`src/rtl/complex_matrix_serializer.sv`:
```
// complex_matrix_serializer: takes one whole complex matrix per beat and re-emits it one element per beat
// in row-major or column-major order, with start/end/row-end flags.
module complex_matrix_serializer #(
    parameter int MAT_WIDTH    = 4,
    parameter int MAT_HEIGHT   = 4,
    parameter int ELEMENT_SIZE = 32,
    parameter int COL_MAJOR    = 0
) (
    input  logic                                          clk,
    input  logic                                          reset,
    input  logic [MAT_WIDTH*MAT_HEIGHT*ELEMENT_SIZE-1:0]  s_axis_tdata,
    input  logic                                          s_axis_tvalid,
    output logic                                          s_axis_tready,
    output logic [ELEMENT_SIZE-1:0]                       m_axis_tdata,
    output logic                                          m_axis_tvalid,
    input  logic                                          m_axis_tready,
    output logic                                          m_axis_tlast,
    output logic                                          m_axis_tuser,
    output logic                                          row_last,
    output logic                                          busy
);
    localparam int N = MAT_WIDTH * MAT_HEIGHT;
    localparam int IW = N > 1 ? $clog2(N) : 1;
    localparam logic [IW-1:0] LAST = IW'(N - 1);
    localparam logic [IW-1:0] I_MAX = IW'(COL_MAJOR != 0 ? MAT_HEIGHT - 1 : MAT_WIDTH - 1);
    localparam logic [IW-1:0] O_MAX = IW'(COL_MAJOR != 0 ? MAT_WIDTH - 1 : MAT_HEIGHT - 1);

    typedef enum logic {IDLE, SEND} state_t;

    state_t                        state;
    logic [N*ELEMENT_SIZE-1:0]     hold;
    logic [IW-1:0]                 idx, o, i, elem;
    logic                          send, load, fire;

    assign send = (state == SEND);
    // In SEND a new matrix is only taken while the last element is being handed off.
    assign s_axis_tready = !send || (idx == LAST && m_axis_tready);
    assign load = s_axis_tvalid && s_axis_tready;
    assign fire = send && m_axis_tready;
    assign elem = COL_MAJOR != 0 ? IW'(i * MAT_WIDTH + o) : IW'(o * MAT_WIDTH + i);

    assign m_axis_tvalid = send;
    assign m_axis_tdata  = send ? hold[elem*ELEMENT_SIZE +: ELEMENT_SIZE] : '0;
    assign m_axis_tuser  = send && idx == '0;
    assign m_axis_tlast  = send && idx == LAST;
    assign row_last      = send && i == I_MAX;
    assign busy          = send;

    always_ff @(posedge clk or posedge reset) begin
        if (reset) begin
            state <= IDLE;
            hold  <= '0;
            idx   <= '0;
            o     <= '0;
            i     <= '0;
        end else if (load) begin
            state <= SEND;
            hold  <= s_axis_tdata;
            idx   <= '0;
            o     <= '0;
            i     <= '0;
        end else if (fire) begin
            state <= idx == LAST ? IDLE : SEND;
            idx   <= idx == LAST ? '0 : idx + 1'b1;
            i     <= i == I_MAX ? '0 : i + 1'b1;
            o     <= i != I_MAX ? o : (o == O_MAX ? '0 : o + 1'b1);
        end
    end
endmodule

```
`config.mk`:
```
export PLATFORM = ihp-sg13g2
export DESIGN_NAME = complex_matrix_serializer
export DESIGN_NICKNAME = d
export VERILOG_FILES = /design/src/rtl/complex_matrix_serializer.sv
export SDC_FILE = /design/constraint.sdc
export NUM_CORES = 2
export LEC_CHECK = 0
export BUFFER_PORTS_ARGS = -buffer_cell sg13g2_buf_4
export CAP_MARGIN = 20
export CORE_MARGIN = 35
export CORE_UTILIZATION = 40
export CTS_BUF_LIST = sg13g2_buf_8
export CTS_CLUSTER_DIAMETER = 40
export DETAILED_ROUTE_END_ITERATION = 10
export PLACE_DENSITY = 0.63
export SETUP_SLACK_MARGIN = 0.3
export SLEW_MARGIN = 20
export SYNTH_ARGS = -nofsm -noshare
export SYNTH_HDL_FRONTEND = slang
export SYNTH_SLANG_ARGS = --single-unit
export TNS_END_PERCENT = 50
```
`constraint.sdc`:
```
create_clock -name clk -period 16 [get_ports clk]
set_input_delay 1.6 -clock clk [delete_from_list [all_inputs] [get_ports clk]]
set_output_delay 1.6 -clock clk [all_outputs]
set_load 0.02 [all_outputs]
```
==> results_dict.tcl <==
set metrics [dict create \
    nWellTaps 0 \
    wl_per_cell_um 46.5 \
    post_cts_resized 0 \
    gr-total-overflow 0 \
    holdPathStages 1 \
    rows 87 \
    min-delay-start "hold[151]" \
    synth_area_mm2 0.0447 \
    grt_max_degree 17 \
    seq_area_frac_synth_pct 57.3 \
    drtIter0Drc 680 \
    post-cts-setup-buffers 0 \
    crit_required_ns 14.40 \
    fp.dieW_um 404 \
    clock-sinks 523 \
    rsz0062_at_grt "false" \
    clk_latency_ns 0.40 \
    outcome "finished, violations left" \
    crit_arrival_ns 3.46 \
    min_to "hold[151]" \
    ir_worst_vdd_v 0.00141 \
    die_area_mm2 0.164 \
    hold_viol_final 0 \
    ys.warnings.count 1 \
    insertedDiodeCount 0 \
    htreeDepth 4 \
    netlist_top_cells_count "mux2_1 (661), dfrbpq_1 (523), nand3_1 (87)" \
    path_clk_slew_ns 0.03 \
    synth_top_cell_by_area "dfrbpq_1" \
    pwr_density_cell_mw_per_mm2 97.8 \
    setup_viol 0 \
    cts_root_buffer "buf_8" \
    cts_hold_buf 0 \
    final_nets 3009 \
    worst_r2r_path_depth 12 \
    synth.avg_cell_area_um2 26.4 \
    ys_types 28 \
    drtPass1Iterations 5 \
    cts_buffers 127 \
    groute.usage.overall_pct 9.30 \
    startpoint_type "flop" \
    synth_area_leaders "dfrbpq_1 (57%), mux2_1 (27%), mux4_1 (3.5%), buf_8 (3.1%), nand3_1 (1.8%)" \
    syn_nets 2210 \
    fmax_mhz 198 \
    relSlewSlack_pct 72.1 \
    synth.top_cell.area_share_pct 57.3 \
    cts_buffer_depth 3 \
    antenna_left 0 \
    violations "fanout limit" \
    port_buffers 553 \
    period_share_pct 31.6 \
    drive_gt1_share_pct 29.5 \
    area_growth_pct 26.3 \
    vias 16300 \
    io_pins 554 \
    tns_ns 0 \
    reg2reg_to "hold[44]" \
    dieHeight_um 404 \
    yosysMostFrequentCell "mux2_1" \
    fanout_violations 1 \
    dp_hpwl_um 100000 \
    power.leakage_uw 3.83 \
    ys_ff_latch 523 \
    period_minus_slack_ns 5.06 \
    slew_viol_final 0 \
    maxCapViolCount 0 \
    total_power_uw 5520 \
    worst_pin_slew_ns 0.700 \
    clock_skew_ns 0.0106 \
    drc 0 \
    grt_pass1_wl_um 166000 \
    ys.flop_type "dfrbpq_1" \
    synthesis.instances 1694 \
    regToRegSetupSlack_ns 13.04 \
    core_mm2 0.110 \
    start_util_pct 40.7 \
    drt_wl_total_um 120000 \
    r2r-start "idx[0]" \
    viasPerCell 6.31 \
    critPathKind "reg2out" \
    critPathMaxFanout 8 \
    worstSetupEndpointType "output pin" \
    hold_path.class "reg2reg" \
    cts_tree "done" \
    antenna_found_initial 0 \
    grt_pass1_vias 18800 \
    gp_congestion 0.613 \
]
metal layers:
metal / up-vias / global-route usage (%) / routed length (um)
Metal1: 8423 / - / -
Metal2: 7701 / 19.8 / 56800
Metal3: 162 / 17.5 / 62100
Metal4: 0 / 0 / 1070
Metal5: - / 0 / 0
sequential cells by signal, indices dropped and copies added (netlist names):
signal / flops
hold: 512
o: 2
busy: 1
i: 4
idx: 4
area by class of cell:
class                           instances  area, um^2
Timing Repair Buffer                  813        9910
Sequential cell                       523       25600
Fill cell                            5748       53400
Multi-Input combinational cell       1023       16700
Clock inverter                         65         582
Clock buffer                          153        3610
Inverter                                5        29.0
cell families (layout without fill, tap and decap cells):
group	after synthesis	in the layout	share of synthesized area, %
buf+inv	148	1036	5.30
xor+xnor	11	11	0.357
compound gates	100	100	2.30
simple gates	210	210	4.44
flops	523	523	57.3
mux	702	702	30.3
metrics by stage:
step / std cells / hold slack (ns) / utilization (%) / cell area (um^2) / setup slack, ns
after CTS: 2582 / 0.318 / 51.4 / 56500 / 10.77
after detailed placement: 2364 / 0.310 / 47.6 / 52300 / 11.21
after floorplan: 1694 / 0.299 / - / 44700 / 5.41
final: 2582 / 0.315 / 51.4 / 56500 / 10.94
after global routing: 2582 / 0.325 / 51.4 / 56500 / 10.50
after global placement: 2364 / 0.308 / 47.6 / 52300 / 11.47
worst max path at each step:
stage	startpoint	endpoint	slack, ns
2_1_floorplan	reset	busy	5.41
3_3_place_gp	i[2]	m_axis_tdata[20]	11.47
3_5_place_dp	i[2]	m_axis_tdata[20]	11.21
4_1_cts	i[2]	m_axis_tdata[20]	10.77
5_1_grt	i[2]	m_axis_tdata[20]	10.50
6_report	i[2]	m_axis_tdata[20]	10.94
where the power goes:
part           switching [uW]  internal (uW)
combinational             651            852
sequential                223           2630
clock                     440            728
layout by cell type (no fill, tap or decap), types with 12 or more instances in the layout:
cell      synthesis  final
buf_4            20    553
a21oi_1          31     31
mux2_1          661    661
nand3_1          87     87
buf_8            58    153
buf_1            30    260
nor2_1           12     12
inv_2             1     23
inv_4             0     30
inv_1             4     15
and3_1           30     30
nand2_1          37     37
dfrbpq_1        523    523
mux4_1           41     41
nand4_1          30     30
a22oi_1          64     64
worst max-delay path: stages (launching register included):
cell	delay (ns)
dfrbpq_1	0.25
xnor2_1	0.31
buf_1	0.29
buf_1	0.20
buf_1	0.22
buf_1	0.28
buf_1	0.25
buf_1	0.19
buf_1	0.24
mux2_1	0.22
a22oi_1	0.11
nand4_1	0.23
and3_1	0.17
buf_4	0.10
No activity file was read; power rests on OpenSTA's default activity.
